**config.mk**
```make
export PLATFORM = ihp-sg13g2
export DESIGN_NAME = seq_divider
export DESIGN_NICKNAME = d
export VERILOG_FILES = /design/src/rtl/seq_divider_pkg.sv /design/src/rtl/seq_divider_div_step.sv /design/src/rtl/seq_divider.sv
export SDC_FILE = /design/constraint.sdc
export NUM_CORES = 1
export LEC_CHECK = 0
export BUFFER_PORTS_ARGS = -buffer_cell sg13g2_buf_2
export CORE_MARGIN = 17
export CORE_UTILIZATION = 55
export DETAILED_ROUTE_END_ITERATION = 7
export GPL_TIMING_DRIVEN = 0
export PLACE_DENSITY = 0.8
export SYNTH_ARGS = -nofsm -noshare
export SYNTH_HDL_FRONTEND = slang
export SYNTH_SLANG_ARGS = --single-unit
```
**constraint.sdc**
```tcl
create_clock -name clk_i -period 3.3 [get_ports clk_i]
set_input_delay 0.33 -clock clk_i [delete_from_list [all_inputs] [get_ports clk_i]]
set_output_delay 0.33 -clock clk_i [all_outputs]
set_load 0.005 [all_outputs]
```
**src/rtl/seq_divider_pkg.sv**
```systemverilog
// seq_divider_pkg: shared definitions for the multi-cycle RV32M divide/remainder unit.
//   - DIV_OP encodings and a decoder returning signedness and quotient/remainder select.
//   - FSM state enumeration.
//   - RV32 constants for the special-case results (most negative value, all ones).
package seq_divider_pkg;

  localparam logic [1:0] OP_DIV  = 2'b00;
  localparam logic [1:0] OP_DIVU = 2'b01;
  localparam logic [1:0] OP_REM  = 2'b10;
  localparam logic [1:0] OP_REMU = 2'b11;

  typedef enum logic [1:0] {
    S_IDLE,
    S_CALC,
    S_SIGN,
    S_FIN
  } state_e;

  localparam logic [31:0] MIN_NEG  = 32'h8000_0000;
  localparam logic [31:0] ALL_ONES = 32'hFFFF_FFFF;

  typedef struct packed {
    logic is_signed;
    logic is_rem;
  } op_dec_t;

  function automatic op_dec_t decode_op(input logic [1:0] op);
    op_dec_t d;
    d = '0;
    unique case (op)
      OP_DIV:  begin d.is_signed = 1'b1; d.is_rem = 1'b0; end
      OP_DIVU: begin d.is_signed = 1'b0; d.is_rem = 1'b0; end
      OP_REM:  begin d.is_signed = 1'b1; d.is_rem = 1'b1; end
      OP_REMU: begin d.is_signed = 1'b0; d.is_rem = 1'b1; end
      default: d = '0;
    endcase
    return d;
  endfunction

endpackage

```
**src/rtl/seq_divider_div_step.sv**
```systemverilog
// div_step: one combinational radix-2 restoring division iteration.
//   rem_i     partial remainder (WIDTH+1 bits)
//   quot_i    dividend/quotient shift register
//   divisor_i divisor magnitude
//   rem_o     partial remainder after shift and trial subtract
//   quot_o    quotient shifted left with the new quotient bit in the LSB
module div_step #(
  parameter int unsigned WIDTH = 32
) (
  input  logic [WIDTH:0]   rem_i,
  input  logic [WIDTH-1:0] quot_i,
  input  logic [WIDTH-1:0] divisor_i,
  output logic [WIDTH:0]   rem_o,
  output logic [WIDTH-1:0] quot_o
);

  logic [WIDTH:0] rem_sh;
  logic [WIDTH:0] diff;
  logic           borrow;
  logic           fits;

  // Shift {rem, quot} left by one: the dividend MSB moves into the remainder.
  assign rem_sh = {rem_i[WIDTH-1:0], quot_i[WIDTH-1]};

  assign {borrow, diff} = {1'b0, rem_sh} - {2'b00, divisor_i};

  // A set remainder MSB means the shifted value already exceeds any divisor.
  assign fits   = rem_i[WIDTH] | ~borrow;

  assign rem_o  = fits ? diff : rem_sh;
  assign quot_o = {quot_i[WIDTH-2:0], fits};

endmodule

```
**src/rtl/seq_divider.sv**
```systemverilog
// seq_divider: multi-cycle RV32M DIV/DIVU/REM/REMU unit (restoring, one quotient bit per cycle).
//   clk_i      rising-edge clock
//   rst_ni     asynchronous active-low reset
//   start_i    request, sampled only while idle
//   div_op_i   00 DIV, 01 DIVU, 10 REM, 11 REMU
//   data1_i    dividend
//   data2_i    divisor
//   flush_i    synchronous abort of the in-flight operation
//   busy_o     high in every state except idle
//   done_o     one-cycle pulse, result_o valid
//   result_o   quotient or remainder; holds until the next result load
// Optional feature: define DIV_PAIR_CACHE_EN to keep the operands and results of the last
// normally completed operation so a repeat of the same operand pair finishes in one cycle.
module seq_divider
  import seq_divider_pkg::*;
#(
  parameter int unsigned WIDTH = 32,
  parameter int unsigned CNT_W = 6
) (
  input  logic             clk_i,
  input  logic             rst_ni,
  input  logic             start_i,
  input  logic [1:0]       div_op_i,
  input  logic [WIDTH-1:0] data1_i,
  input  logic [WIDTH-1:0] data2_i,
  input  logic             flush_i,
  output logic             busy_o,
  output logic             done_o,
  output logic [WIDTH-1:0] result_o
);

  localparam logic [WIDTH-1:0] MinNegW   = WIDTH'(MIN_NEG);
  localparam logic [WIDTH-1:0] AllOnesW  = WIDTH'(ALL_ONES);
  localparam logic [CNT_W-1:0] LastIter  = CNT_W'(WIDTH - 1);

  state_e           state_q, state_d;
  logic [CNT_W-1:0] cnt_q, cnt_d;
  logic [WIDTH:0]   rem_q, rem_d;
  logic [WIDTH-1:0] quot_q, quot_d;
  logic [WIDTH-1:0] dvsr_q, dvsr_d;
  logic             qneg_q, qneg_d;
  logic             rneg_q, rneg_d;
  logic             is_rem_q, is_rem_d;
  logic [WIDTH-1:0] result_q, result_d;

  op_dec_t          dec;
  logic             accept;
  logic             div_zero;
  logic             sgn_ovf;
  logic             special;
  logic [WIDTH-1:0] special_res;
  logic [WIDTH-1:0] mag1, mag2;
  logic [WIDTH-1:0] quot_final, rem_final;
  logic [WIDTH:0]   step_rem;
  logic [WIDTH-1:0] step_quot;
  logic             cache_hit;
  logic [WIDTH-1:0] cache_res;

  assign dec      = decode_op(div_op_i);
  assign accept   = (state_q == S_IDLE) && start_i && !flush_i;
  assign div_zero = (data2_i == '0);
  assign sgn_ovf  = dec.is_signed && (data1_i == MinNegW) && (data2_i == AllOnesW);
  assign special  = div_zero || sgn_ovf;

  // Divide by zero is checked first so it wins over signed overflow.
  always_comb begin
    special_res = '0;
    if (div_zero) begin
      special_res = dec.is_rem ? data1_i : AllOnesW;
    end else begin
      special_res = dec.is_rem ? '0 : MinNegW;
    end
  end

  assign mag1 = (dec.is_signed && data1_i[WIDTH-1]) ? -data1_i : data1_i;
  assign mag2 = (dec.is_signed && data2_i[WIDTH-1]) ? -data2_i : data2_i;

  assign quot_final = qneg_q ? -quot_q : quot_q;
  assign rem_final  = rneg_q ? -rem_q[WIDTH-1:0] : rem_q[WIDTH-1:0];

  div_step #(
    .WIDTH (WIDTH)
  ) u_div_step (
    .rem_i     (rem_q),
    .quot_i    (quot_q),
    .divisor_i (dvsr_q),
    .rem_o     (step_rem),
    .quot_o    (step_quot)
  );

  always_comb begin
    state_d  = state_q;
    cnt_d    = cnt_q;
    rem_d    = rem_q;
    quot_d   = quot_q;
    dvsr_d   = dvsr_q;
    qneg_d   = qneg_q;
    rneg_d   = rneg_q;
    is_rem_d = is_rem_q;
    result_d = result_q;

    unique case (state_q)
      S_IDLE: begin
        if (accept) begin
          is_rem_d = dec.is_rem;
          if (special) begin
            result_d = special_res;
            state_d  = S_FIN;
          end else if (cache_hit) begin
            result_d = cache_res;
            state_d  = S_FIN;
          end else begin
            rem_d   = '0;
            quot_d  = mag1;
            dvsr_d  = mag2;
            qneg_d  = dec.is_signed & (data1_i[WIDTH-1] ^ data2_i[WIDTH-1]);
            rneg_d  = dec.is_signed & data1_i[WIDTH-1];
            cnt_d   = '0;
            state_d = S_CALC;
          end
        end
      end
      S_CALC: begin
        if (flush_i) begin
          state_d = S_IDLE;
        end else begin
          rem_d  = step_rem;
          quot_d = step_quot;
          cnt_d  = cnt_q + CNT_W'(1);
          if (cnt_q == LastIter) begin
            state_d = S_SIGN;
          end
        end
      end
      S_SIGN: begin
        if (flush_i) begin
          state_d = S_IDLE;
        end else begin
          result_d = is_rem_q ? rem_final : quot_final;
          state_d  = S_FIN;
        end
      end
      S_FIN: begin
        state_d = S_IDLE;
      end
      default: begin
        state_d = S_IDLE;
      end
    endcase
  end

  always_ff @(posedge clk_i or negedge rst_ni) begin
    if (!rst_ni) begin
      state_q  <= S_IDLE;
      cnt_q    <= '0;
      rem_q    <= '0;
      quot_q   <= '0;
      dvsr_q   <= '0;
      qneg_q   <= 1'b0;
      rneg_q   <= 1'b0;
      is_rem_q <= 1'b0;
      result_q <= '0;
    end else begin
      state_q  <= state_d;
      cnt_q    <= cnt_d;
      rem_q    <= rem_d;
      quot_q   <= quot_d;
      dvsr_q   <= dvsr_d;
      qneg_q   <= qneg_d;
      rneg_q   <= rneg_d;
      is_rem_q <= is_rem_d;
      result_q <= result_d;
    end
  end

`ifdef DIV_PAIR_CACHE_EN
  logic             cache_vld_q, cache_vld_d;
  logic [WIDTH-1:0] key_a_q, key_a_d;
  logic [WIDTH-1:0] key_b_q, key_b_d;
  logic             key_sgn_q, key_sgn_d;
  logic [WIDTH-1:0] hit_quot_q, hit_quot_d;
  logic [WIDTH-1:0] hit_rem_q, hit_rem_d;
  logic [WIDTH-1:0] cur_a_q, cur_a_d;
  logic [WIDTH-1:0] cur_b_q, cur_b_d;
  logic             cur_sgn_q, cur_sgn_d;
  logic             cur_norm_q, cur_norm_d;

  assign cache_hit = cache_vld_q && (key_a_q == data1_i) && (key_b_q == data2_i) &&
                     (key_sgn_q == dec.is_signed);
  assign cache_res = dec.is_rem ? hit_rem_q : hit_quot_q;

  always_comb begin
    cache_vld_d = cache_vld_q;
    key_a_d     = key_a_q;
    key_b_d     = key_b_q;
    key_sgn_d   = key_sgn_q;
    hit_quot_d  = hit_quot_q;
    hit_rem_d   = hit_rem_q;
    cur_a_d     = cur_a_q;
    cur_b_d     = cur_b_q;
    cur_sgn_d   = cur_sgn_q;
    cur_norm_d  = cur_norm_q;

    // Raw operands are kept because the key must match the request, not the magnitudes.
    if (accept) begin
      cur_a_d    = data1_i;
      cur_b_d    = data2_i;
      cur_sgn_d  = dec.is_signed;
      cur_norm_d = !special && !cache_hit;
    end

    if ((state_q == S_SIGN) && !flush_i) begin
      cache_vld_d = 1'b1;
      key_a_d     = cur_a_q;
      key_b_d     = cur_b_q;
      key_sgn_d   = cur_sgn_q;
      hit_quot_d  = quot_final;
      hit_rem_d   = rem_final;
    end

    if (flush_i && cur_norm_q && (state_q != S_IDLE)) begin
      cache_vld_d = 1'b0;
    end
  end

  always_ff @(posedge clk_i or negedge rst_ni) begin
    if (!rst_ni) begin
      cache_vld_q <= 1'b0;
      key_a_q     <= '0;
      key_b_q     <= '0;
      key_sgn_q   <= 1'b0;
      hit_quot_q  <= '0;
      hit_rem_q   <= '0;
      cur_a_q     <= '0;
      cur_b_q     <= '0;
      cur_sgn_q   <= 1'b0;
      cur_norm_q  <= 1'b0;
    end else begin
      cache_vld_q <= cache_vld_d;
      key_a_q     <= key_a_d;
      key_b_q     <= key_b_d;
      key_sgn_q   <= key_sgn_d;
      hit_quot_q  <= hit_quot_d;
      hit_rem_q   <= hit_rem_d;
      cur_a_q     <= cur_a_d;
      cur_b_q     <= cur_b_d;
      cur_sgn_q   <= cur_sgn_d;
      cur_norm_q  <= cur_norm_d;
    end
  end
`else
  assign cache_hit = 1'b0;
  assign cache_res = '0;
`endif

  assign busy_o   = (state_q != S_IDLE);
  assign done_o   = (state_q == S_FIN);
  assign result_o = result_q;

endmodule

```
==> flow_summary.rst, run 1 <==
.. list-table::
   :header-rows: 1

   * - Metric
     - Value
   * - Switching fraction of total power
     - 0.244
   * - Worst VDD drop
     - 6930 µV
   * - Share of the synthesized area in the top cell type
     - 0.340
   * - Peak Freq
     - 322 MHz
   * - Post-synthesis area per instance
     - 13.2 µm²
   * - Width of the die
     - 225 µm
   * - Max-slew headroom
     - 0.743
   * - Min Tclk post-route
     - 3.11 ns
   * - Reported max-cap violation count
     - 0
   * - Worst hold path depth
     - 2
   * - Fraction of final layout cells sized beyond drive strength 1
     - 0.108
   * - Count of buffering cells on the critical path with inverters included
     - 10
   * - Clock edge transition at the registers on the reported setup and hold paths
     - 0.03 ns
   * - Number of nets at the end of the flow
     - 1845
   * - Count of mapped cells out of synthesis
     - 1526
   * - Worst min-delay path category
     - input pin to flop
   * - Via-to-Cell Ratio
     - 6.54
   * - RD Place Congestion
     - 0.502
   * - Logic pwr share
     - 0.191
   * - Top library cells by usage in the layout, fill and taps aside
     - buf_1 (199), nand2_1 (198), o21ai_1 (180)
   * - Sinks on Clock Net
     - 140
   * - Post-route ant nets
     - 0
   * - Remaining global-route overflow
     - 0
   * - Post-route clock period utilization
     - 0.942
   * - Area added between synthesis and finish
     - 15.9%
   * - Final routed wire length divided by cell count
     - 28.6 µm
   * - Netlist area before placement
     - 20200 µm²
   * - Area inside the core boundary
     - 36100 µm²
   * - Count of distinct cell types in the synthesized netlist
     - 33
   * - Clock power share
     - 0.353
   * - Worst-margin pin slew
     - 0.645 ns
   * - # port buffers
     - 96
   * - Worst endpoint required time
     - 3.54 ns
   * - Violated checks
     - max-fanout violations
   * - Share of the synthesized netlist area taken by xor and xnor gates
     - 0.132
   * - TritonCTS clock tree
     - built
   * - Worst path depth
     - 21
   * - Static power due to leakage
     - 937 nW
   * - Number of placement rows
     - 50
   * - Wire length of the first global-routing pass
     - 78000 µm
   * - Sequential cell fraction of total power
     - 0.456
   * - Initial Util
     - 0.559
   * - Fin. Hold Viols
     - 0
   * - Detailed-placement wirelength estimate
     - 40400 µm
   * - Sw Pwr
     - 1.45 mW
   * - # placed instances
     - 1720
   * - DIE HEIGHT
     - 225 µm
   * - Slowest CP cell
     - buf_1
   * - R2R depth
     - 17
   * - Taps Inserted
     - 0
   * - Synth warnings
     - 1
   * - Signal arrival time at the worst endpoint
     - 3.35 ns
   * - Final Skew
     - 0.00872 ns
   * - Commonest non-fill, non-tap cell in the layout
     - buf_1
   * - First drt pass iteration count
     - 5
   * - Crit. End Element
     - flop
   * - Post-route design area
     - 23400 µm²
   * - Area share of and/or/nand/nor cells after synthesis
     - 0.275
   * - WS Path Type
     - input pin to flop
   * - Die Footprint
     - 50800 µm²
   * - Multi-input combinational cell area
     - 11900 µm²
   * - Power Dens Cells
     - 255 nW/µm²
   * - Total track usage
     - 0.132
   * - Antenna diode count
     - 0
   * - Pins over their slew limit
     - 0
   * - Combinational family with the most area after synthesis
     - simple AND/OR/NAND/NOR gates
   * - Cell types with the largest area share after synthesis
     - dfrbpq_1 (34%), xnor2_1 (8.3%), o21ai_1 (8.1%), nand2_1 (7.1%), nor2_1 (5.4%)
   * - IO Pins
     - 104
   * - DRC Markers
     - 0
   * - Element type at the critical path start
     - input pin
   * - Non-filler cells, final
     - 1785
   * - Count of filler cells inserted in the layout
     - 1879
   * - Post-DP Area
     - 21700 µm²
   * - Top Family by Delay on Critical Path
     - buffers and inverters
   * - Sequential share of the synthesized area
     - 0.340
   * - Buffers from clock root to sink, at most
     - 3
   * - Multiplexer area fraction after synthesis
     - 0.0162
   * - Number of register bits inferred by synthesis
     - 140
   * - Clock insertion delay at the later pin of the skew report
     - 0.37 ns
   * - Cell occurring most often along the worst timing path
     - buf_2
   * - Sequential cell area in the final layout
     - 6860 µm²
   * - Clock root buffer
     - buf_8
   * - Maximum number of pins on one net before global-route repair
     - 17
   * - Count of H-tree levels built during CTS
     - 5
   * - Pins over their fanout limit
     - 1
   * - Outcome
     - finished, violations left
   * - Critical path, cell by cell
     - buf_2 -> nor4_2 -> nand2_1 -> nor3_2 -> nand4_1 -> buf_2 -> nor4_1 -> nand2b_1 -> buf_4 -> nor2_1 -> a21oi_1 -> and2_1 -> buf_2 -> nor2_1 -> buf_2 -> buf_1 -> buf_8 -> buf_1 -> buf_4 -> buf_1 -> o21ai_1
   * - Critical path peak fanout
     - 8
   * - Number of buffers inserted during clock tree synthesis
     - 49
   * - DRC marker count from the first detailed-route iteration
     - 1017
   * - Number of global-route vias before repair
     - 11300
   * - Internal power contribution
     - 4.50 mW
   * - Initial antenna violation count
     - 0
   * - Dominant cell type by area after synthesis
     - dfrbpq_1
   * - Peak per-stage delay on the critical path
     - 0.23 ns
   * - Total vias in the final route
     - 11700
   * - Compound-cell area share of the yosys netlist
     - 0.165
   * - Nets in the synthesized netlist
     - 1596
   * - Wire length reported by the detailed router
     - 51100 µm
   * - Finish-stage setup viols
     - 0
   * - Predominant post-synthesis flop cell
     - dfrbpq_1
## synth_stat cells (12+ instances only)
master and n:
a21o_1 24, a21oi_1 113, a22oi_1 20, and2_1 19, buf_1 99, buf_2 25, dfrbpq_1 140, inv_1 54
mux2_1 18, nand2_1 198, nand2b_1 64, nand3_1 33, nand4_1 26, nor2_1 149, nor2b_1 43, nor3_1 35
nor4_1 17, o21ai_1 180, or2_1 23, or4_1 12, xnor2_1 115, xor2_1 68
## path summary, 6_finish.rpt
check                                  start  slack [ns]      endpoint
worst max-delay path              data1_i[2]        0.19    quot_q[30]
worst min-delay path                 flush_i        0.18    state_q[0]
worst max register to register      rem_q[0]        0.49     rem_q[27]
worst min register to register  result_o[25]        0.30  result_o[25]
max in group asynchronous             rst_ni        1.98    quot_q[15]
min in group asynchronous             rst_ni        0.53     rem_q[31]
## power by group through the flow
stage | sequential (mW) | combinational [mW] | clock [mW]
final | 2.71 | 1.14 | 2.10
after global routing | 2.73 | 1.24 | 2.19
after CTS | 2.71 | 1.11 | 2.10
after detailed placement | 2.72 | 1.10 | 0
after global placement | 2.73 | 1.02 | 0
after floorplan | 2.69 | 0.771 | 0
## registers in the layout, indices dropped and copies added (netlist names)
register  count
rem_q        33
dvsr_q       32
quot_q       32
result_o     32
cnt_q         6
state_q       2
is_rem_q      1
qneg_q        1
rneg_q        1
## cell type report
| cell class | instances | share of cell area |
|---|---|---|
| Buffer | 136 | 0.0495 |
| Clock inverter | 12 | 0.00280 |
| Sequential cell | 140 | 0.294 |
| Clock buffer | 49 | 0.0644 |
| Inverter | 54 | 0.0126 |
| Multi-Input combinational cell | 1196 | 0.508 |
| Timing Repair Buffer | 198 | 0.0693 |
## metal layers
layer	global-route usage	share of wire	wire [µm]
Metal2	0.322	0.46	23700
Metal5	0.000272	0.0012	63
Metal4	0.0177	0.099	5040
Metal3	0.204	0.44	22300
## cells by family (layout without fill, tap and decap cells)
group	Yosys count	after routing
buffers and inverters	190	449
DFF	140	140
AOI/OAI and AO/OA	347	347
muxes	18	18
xor gates and xnor gates	183	183
and+or+nand+nor	648	648
## through the flow
step / worst slack, ns / total power, mW / hold WS, ns / TNS (ns) / utilization
CTS: 0.107 / 5.92 / 0.152 / 0 / 0.646
global route: -0.0134 / 6.17 / 0.157 / -0.0277 / 0.647
detailed placement: -0.371 / 3.83 / 0.294 / -5.65 / 0.602
global placement: 0.265 / 3.74 / 0.288 / 0 / 0.583
floorplan: 0.977 / 3.46 / 0.274 / 0 / -
finish: 0.191 / 5.95 / 0.179 / 0 / 0.647
## what timing repair did
action,CTS,global route
pin swaps,0,1
setup buffers,2,2
hold buffers,0,0
setup endpoints to repair,8,8
endpoints found under the hold margin,0,0
gates resized for setup,0,1
No activity file was read; power rests on OpenSTA's default activity.
==> inputs of run 2 (changes only) <==
- CTS_BUF_LIST: default -> sg13g2_buf_8
==> run 2 against run 1 <==
  * The run still ends with max-fanout violations unresolved
  * Sequential power hardly changed
  * Fmax is 2.3% higher
  * First-iteration DRC count is 0.79% higher
  * Clock power is 20% lower
  * Flip-flop and latch count stayed put
  * Combinational power hardly changed
  * Global-route usage is 0.072 points lower
  * Register-to-register slack hardly changed
  * Via count is 0.40% higher
  * Worst hold slack better by 0.065 ns
  * Final cell count stayed put
  * Die area stayed put
==> flow_summary.rst, run 2 (synthesized netlist as in run 1, its figures left out) <==
.. list-table::
   :header-rows: 1

   * - Metric
     - Value
   * - Worst min-delay path category
     - input pin to flop
   * - Width of the die
     - 225 µm
   * - IO Pins
     - 104
   * - DRC marker count from the first detailed-route iteration
     - 1025
   * - Final routed wire length divided by cell count
     - 28.4 µm
   * - # placed instances
     - 1720
   * - Number of global-route vias before repair
     - 11200
   * - Setup ws final
     - 0.262 ns
   * - Wire length reported by the detailed router
     - 50700 µm
   * - Signal arrival time at the worst endpoint
     - 3.21 ns
   * - Maximum number of pins on one net before global-route repair
     - 17
   * - TritonCTS clock tree
     - built
   * - Remaining global-route overflow
     - 0
   * - Buffers from clock root to sink, at most
     - 3
   * - RSZ-0062 raised after global routing
     - no
   * - First drt pass iteration count
     - 5
   * - Critical path peak fanout
     - 8
   * - Total vias in the final route
     - 11700
   * - DRC Markers
     - 0
   * - Finish-stage setup viols
     - 0
   * - Count of filler cells inserted in the layout
     - 1918
   * - Antenna diode count
     - 0
   * - Static power due to leakage
     - 946 nW
   * - Initial Util
     - 0.559
   * - Fraction of final layout cells sized beyond drive strength 1
     - 0.109
   * - Wire length of the first global-routing pass
     - 77500 µm
   * - Top library cells by usage in the layout, fill and taps aside
     - buf_1 (198), nand2_1 (198), o21ai_1 (180)
   * - Max-slew headroom
     - 0.724
   * - Final Skew
     - 0.00969 ns
   * - Post-route ant nets
     - 0
   * - Crit. End Element
     - flop
   * - Pins over their fanout limit
     - 1
   * - Taps Inserted
     - 0
   * - Non-filler cells, final
     - 1785
   * - Top reg by flops
     - rem_q
   * - Initial antenna violation count
     - 0
   * - Power Dens Cells
     - 240 nW/µm²
   * - Reported max-cap violation count
     - 0
   * - Element type at the critical path start
     - input pin
   * - Post-route design area
     - 23000 µm²
   * - Worst VDD drop
     - 6920 µV
   * - Number of buffers inserted during clock tree synthesis
     - 49
   * - Area added between synthesis and finish
     - 14.2%
   * - Die Footprint
     - 50800 µm²
   * - Fin. Hold Viols
     - 0
   * - RD Place Congestion
     - 0.502
   * - Detailed-placement wirelength estimate
     - 40400 µm
   * - DIE HEIGHT
     - 225 µm
   * - Critical path, cell by cell
     - buf_2 -> nor4_2 -> nand2_1 -> nor3_2 -> nand4_1 -> buf_2 -> nor4_1 -> nand2b_1 -> buf_4 -> nor2_1 -> a21oi_1 -> and2_1 -> buf_2 -> nor2_1 -> buf_2 -> buf_1 -> buf_8 -> buf_2 -> buf_4 -> buf_1 -> o21ai_1
   * - Clock edge transition at the registers on the reported setup and hold paths
     - 0.03 ns
   * - Pins over their slew limit
     - 0
   * - Peak Freq
     - 329 MHz
   * - Number of placement rows
     - 50
   * - Clock root buffer
     - buf_8
   * - Slowest CP cell
     - nor4_2
   * - Sinks on Clock Net
     - 140
   * - Cell occurring most often along the worst timing path
     - buf_2
   * - Min Tclk post-route
     - 3.04 ns
   * - Worst-margin pin slew
     - 0.692 ns
   * - Post-place setup slack
     - -0.371 ns
   * - Outcome
     - finished, violations left
   * - Count of H-tree levels built during CTS
     - 5
   * - Number of nets at the end of the flow
     - 1845
   * - Largest register FFs
     - 33
   * - Clock insertion delay at the later pin of the skew report
     - 0.31 ns
   * - Post-DP Area
     - 21700 µm²
   * - Worst endpoint required time
     - 3.47 ns
   * - Via-to-Cell Ratio
     - 6.57
   * - Post-route clock period utilization
     - 0.921
   * - Total track usage
     - 0.131
   * - Worst slack on hold paths
     - 0.244 ns
   * - Violated checks
     - max-fanout violations
   * - Peak per-stage delay on the critical path
     - 0.21 ns
   * - WS Path Type
     - input pin to flop
   * - Area inside the core boundary
     - 36100 µm²
   * - Total Neg Setup Slack
     - 0 ns
   * - # port buffers
     - 96
## run 2: worst paths after layout
path | startpoint | endpoint | slack, ns | depth (start not counted)
setup / recovery | data1_i[2] | quot_q[30] | 0.26 | 21
hold / removal | flush_i | state_q[1] | 0.24 | 2
setup reg to reg | rem_q[0] | rem_q[27] | 0.48 | 17
hold reg to reg | result_o[30] | result_o[30] | 0.30 | 2
max in group asynchronous | rst_ni | quot_q[15] | 1.93 | 6
min in group asynchronous | rst_ni | rem_q[31] | 0.59 | 3
## run 2: what timing repair did
item	CTS	global route
pin swaps	0	1
endpoints found under the hold margin	0	0
endpoints found under the setup margin	8	8
hold buffers	0	0
resized for setup	0	2
setup buffers	2	2
## run 2: cell type report
| cell class | count | area, µm² | area share |
|---|---|---|---|
| sequential | 140 | 6860 | 0.298 |
| timing repair buffer | 198 | 1620 | 0.0705 |
| clock inverter | 12 | 65.3 | 0.00284 |
| buffer | 136 | 1160 | 0.0502 |
| inverter | 54 | 294 | 0.0128 |
| clock buffer | 49 | 1160 | 0.0502 |
| multi-input combinational | 1196 | 11900 | 0.516 |
## run 2: power by group
part	internal, mW	switching (mW)
Sequential	2.58	0.134
Combinational	0.470	0.660
Clock	1.10	0.594
Total	4.15	1.39
## run 2: metrics by stage
step | util | power [mW]
2_1_floorplan | - | 3.46
3_3_place_gp | 0.583 | 3.74
3_5_place_dp | 0.602 | 3.83
4_1_cts | 0.637 | 5.51
5_1_grt | 0.638 | 5.75
6_report | 0.638 | 5.53
## run 2: critical path: cells and delay by family
family	cells	cell delay, ns
buffers and inverters	10	1.30
and+or+nand+nor	9	1.31
AOI/OAI and AO/OA	2	0.28
## run 2: metal layers
| layer | GRT usage | vias up | wire [µm] |
|---|---|---|---|
| Metal5 | 0 | - | 81 |
| Metal2 | 0.323 | 5372 | 23500 |
| Metal4 | 0.0124 | 21 | 4950 |
| Metal3 | 0.205 | 619 | 22200 |
| Metal1 | - | 5707 | - |
==> inputs of run 3 (changes only) <==
- SYNTH_HIERARCHICAL: default -> 1
- clock period: 3.3 -> 3.8 ns (I/O delays scaled with it)
==> run 3 against run 2 <==
  * The flow still finishes with violations (max-fanout violations)
  * Clock power down 13%
  * Combinational power down 18%
  * Final cell count down 0.62%
  * Worst hold slack worse by 0.042 ns
  * Design area up 2.8%
  * Sequential share of layout area down 0.82 points
  * Flip-flop and latch count unchanged
  * Clock skew about the same
  * First-iteration DRC count down 5.4%
  * Setup slack better by 0.66 ns
  * Critical endpoint is now quot_q[0]
  * Largest cell class unchanged
  * Largest power group unchanged
  * Highest routed layer unchanged
==> flow_summary.rst, run 3 <==
.. list-table::
   :header-rows: 1

   * - Metric
     - Value
   * - Worst path depth
     - 19
   * - Cells resized by post-CTS repair
     - 0
   * - Post-synthesis area per instance
     - 13.7 µm²
   * - Finish-stage setup viols
     - 0
   * - Signal arrival time at the worst endpoint
     - 3.06 ns
   * - Peak Freq
     - 347 MHz
   * - Via-to-Cell Ratio
     - 6.74
   * - Worst min-delay path category
     - input pin to flop
   * - End-of-flow core utilization
     - 0.632
   * - Count of buffering cells on the critical path with inverters included
     - 7
   * - Post-DP Area
     - 22500 µm²
   * - Post-route design area
     - 23700 µm²
   * - Launch point of the worst path
     - rem_q[2]
   * - Worst endpoint required time
     - 3.98 ns
   * - Top reg by flops
     - rem_q
   * - Fraction of final layout cells sized beyond drive strength 1
     - 0.121
   * - Post-route ant nets
     - 0
   * - Predominant post-synthesis flop cell
     - dfrbpq_1
   * - Commonest non-fill, non-tap cell in the layout
     - buf_1
   * - Number of setup buffers added after CTS
     - 0
   * - Buffers from clock root to sink, at most
     - 3
   * - Max-slew headroom
     - 0.819
   * - Routed length on Metal3
     - 24000 µm
   * - Sinks on Clock Net
     - 140
   * - Antenna diode count
     - 0
   * - Sequential share of the synthesized area
     - 0.328
   * - Pins over their slew limit
     - 0
   * - Beginning of the worst register-to-register path
     - rem_q[2]
   * - RSZ-0062 raised after global routing
     - no
   * - Area added between synthesis and finish
     - 13.0%
   * - RD Place Congestion
     - 0.532
   * - Wire length reported by the detailed router
     - 51800 µm
   * - Clock edge transition at the registers on the reported setup and hold paths
     - 0.03 ns
   * - # port buffers
     - 93
   * - Number of placement rows
     - 51
   * - Top library cells by usage in the layout, fill and taps aside
     - buf_1 (190), o21ai_1 (179), nand2_1 (150)
   * - DRC Markers
     - 0
   * - Power Dens Cells
     - 199 nW/µm²
   * - Total track usage
     - 0.130
   * - IO Pins
     - 104
   * - Share of the synthesized area in the top cell type
     - 0.328
   * - Die Footprint
     - 52500 µm²
   * - WS Path Type
     - flop to flop
   * - Detailed-placement wirelength estimate
     - 41400 µm
   * - Remaining global-route overflow
     - 0
   * - Dominant cell type by area after synthesis
     - dfrbpq_1
   * - Final routed wire length divided by cell count
     - 29.2 µm
   * - Total Neg Setup Slack
     - 0 ns
   * - Initial antenna violation count
     - 0
   * - Worst R2R Setup Slack
     - 0.92 ns
   * - DIE HEIGHT
     - 229 µm
   * - Clock insertion delay at the later pin of the skew report
     - 0.31 ns
   * - Initial Util
     - 0.559
   * - Post-route clock period utilization
     - 0.759
   * - Count of mapped cells out of synthesis
     - 1528
   * - Worst VDD drop
     - 4140 µV
   * - Taps Inserted
     - 0
   * - Final Skew
     - 0.00940 ns
   * - Violated checks
     - max-fanout violations
   * - Total routed wire length on the Metal2 layer
     - 24200 µm
   * - TritonCTS clock tree
     - built
   * - R2R depth
     - 19
   * - Wire length of the first global-routing pass
     - 79700 µm
   * - Cell with the most instances after synthesis
     - o21ai_1
   * - First drt pass iteration count
     - 7
   * - Peak per-stage delay on the critical path
     - 0.25 ns
   * - Critical path peak fanout
     - 8
   * - Min Tclk post-route
     - 2.88 ns
   * - Non-filler cells, final
     - 1774
   * - Static power due to leakage
     - 1000 nW
   * - Maximum number of pins on one net before global-route repair
     - 17
   * - # placed instances
     - 1713
   * - Slowest CP cell
     - nor4_2
   * - Count of H-tree levels built during CTS
     - 5
   * - Reported max-cap violation count
     - 0
   * - Outcome
     - finished, violations left
   * - Crit. End Element
     - flop
   * - Hold_buf cts
     - 0
   * - Critical path endpoint
     - quot_q[0]
   * - Total vias in the final route
     - 12000
   * - Fin. Hold Viols
     - 0
   * - Critical path, cell by cell
     - buf_1 -> nor2b_1 -> nor3_1 -> a221oi_1 -> a21oi_1 -> nor4_2 -> a221oi_1 -> a221oi_1 -> buf_4 -> o21ai_1 -> nand4_1 -> buf_4 -> buf_4 -> buf_1 -> inv_1 -> buf_1 -> and2_1 -> a21oi_1 -> o21ai_1
   * - Netlist area before placement
     - 20900 µm²
   * - Clock root buffer
     - buf_8
   * - Reg-to-Reg End
     - quot_q[0]
   * - Area inside the core boundary
     - 37500 µm²
   * - Worst-margin pin slew
     - 0.454 ns
   * - Number of buffers inserted during clock tree synthesis
     - 49
   * - Synth warnings
     - 4
   * - Count of distinct cell types in the synthesized netlist
     - 40
   * - Number of register bits inferred by synthesis
     - 140
   * - DRC marker count from the first detailed-route iteration
     - 970
   * - Nets in the synthesized netlist
     - 1598
   * - Width of the die
     - 229 µm
   * - Cell types with the largest area share after synthesis
     - dfrbpq_1 (33%), o21ai_1 (7.8%), xnor2_1 (7.3%), xor2_1 (5.4%), nand2_1 (5.2%)
   * - Number of nets at the end of the flow
     - 1834
   * - Element type at the critical path start
     - flop
   * - Pins over their fanout limit
     - 1
   * - Number of global-route vias before repair
     - 11600
   * - Largest register FFs
     - 33
   * - Top Family by Delay on Critical Path
     - compound AO/OA/AOI/OAI gates
   * - Total Metal4 wirelength after detailed routing
     - 3490 µm
   * - Commonest cells in the synthesized netlist
     - o21ai_1 (179), nand2_1 (150), dfrbpq_1 (140)
## run 3: cell count changes in the layout (fill, tap and decap cells not counted), moves of 18 or more
cell | previous run | this run
a21oi_1 | 113 | 85
nand2_1 | 198 | 150
buf_8 | 53 | 71
buf_2 | 123 | 104
a22oi_1 | 20 | 48
nand2b_1 | 64 | 41
nor2_1 | 149 | 124
a221oi_1 | 10 | 37
inv_1 | 66 | 100
## run 3: worst min-delay path by stage
| stage | depth (start not counted) | to | startpoint | slack, ns |
|---|---|---|---|---|
| global route | 2 | state_q[0] | flush_i | 0.17 |
| floorplan | 2 | dvsr_q[26] | dvsr_q[26] | 0.26 |
| CTS | 2 | state_q[0] | flush_i | 0.17 |
| global placement | 2 | dvsr_q[20] | dvsr_q[20] | 0.27 |
| detailed placement | 2 | dvsr_q[20] | dvsr_q[20] | 0.28 |
| finish | 2 | state_q[0] | flush_i | 0.20 |
## run 3: report_power, final
group          total [mW]  internal [mW]  switching (mW)
Sequential           2.32           2.20           0.123
Combinational       0.923          0.409           0.515
Clock                1.47          0.952           0.521
Total                4.72           3.56            1.16
## run 3: cell families after synthesis
family	synth area share
muxes	0.0296
DFF	0.328
and+or+nand+nor	0.240
AOI/OAI and AO/OA	0.181
xor gates and xnor gates	0.127
buffers and inverters	0.0951
## run 3: metal layers
layer / global-route usage / vias up / part of all wire
Metal1: - / 5784 / -
Metal2: 0.310 / 5550 / 0.47
Metal3: 0.218 / 609 / 0.46
Metal4: 0.00365 / 10 / 0.067
Metal5: 0 / - / 0.00064
## run 3: worst reg2reg max path, stage delays in order (launching register included)
cell and delay (ns):
dfrbpq_1 0.19, buf_1 0.16, nor2b_1 0.16, nor3_1 0.08, a221oi_1 0.24, a21oi_1 0.17, nor4_2 0.25, a221oi_1 0.24
a221oi_1 0.20, buf_4 0.15, o21ai_1 0.05, nand4_1 0.06, buf_4 0.13, buf_4 0.11, buf_1 0.21, inv_1 0.07
buf_1 0.08, and2_1 0.07, a21oi_1 0.07, o21ai_1 0.07
## run 3: cell type report
| type | count | area (µm²) |
|---|---|---|
| clock inverter | 12 | 65.3 |
| sequential | 140 | 6860 |
| fill | 1987 | 13800 |
| clock buffer | 49 | 1160 |
| timing repair buffer | 185 | 1510 |
| inverter | 91 | 501 |
| buffer | 142 | 1490 |
| multi-input combinational | 1155 | 12100 |
## run 3: stage by stage
stage / power, mW / setup slack (ns) / hold slack [ns]
after floorplan: 2.94 / 1.64 / 0.260
after global placement: 3.16 / 1.15 / 0.272
after detailed placement: 3.23 / 0.935 / 0.277
after CTS: 4.69 / 0.922 / 0.171
after global routing: 4.88 / 0.626 / 0.171
final: 4.72 / 0.917 / 0.202
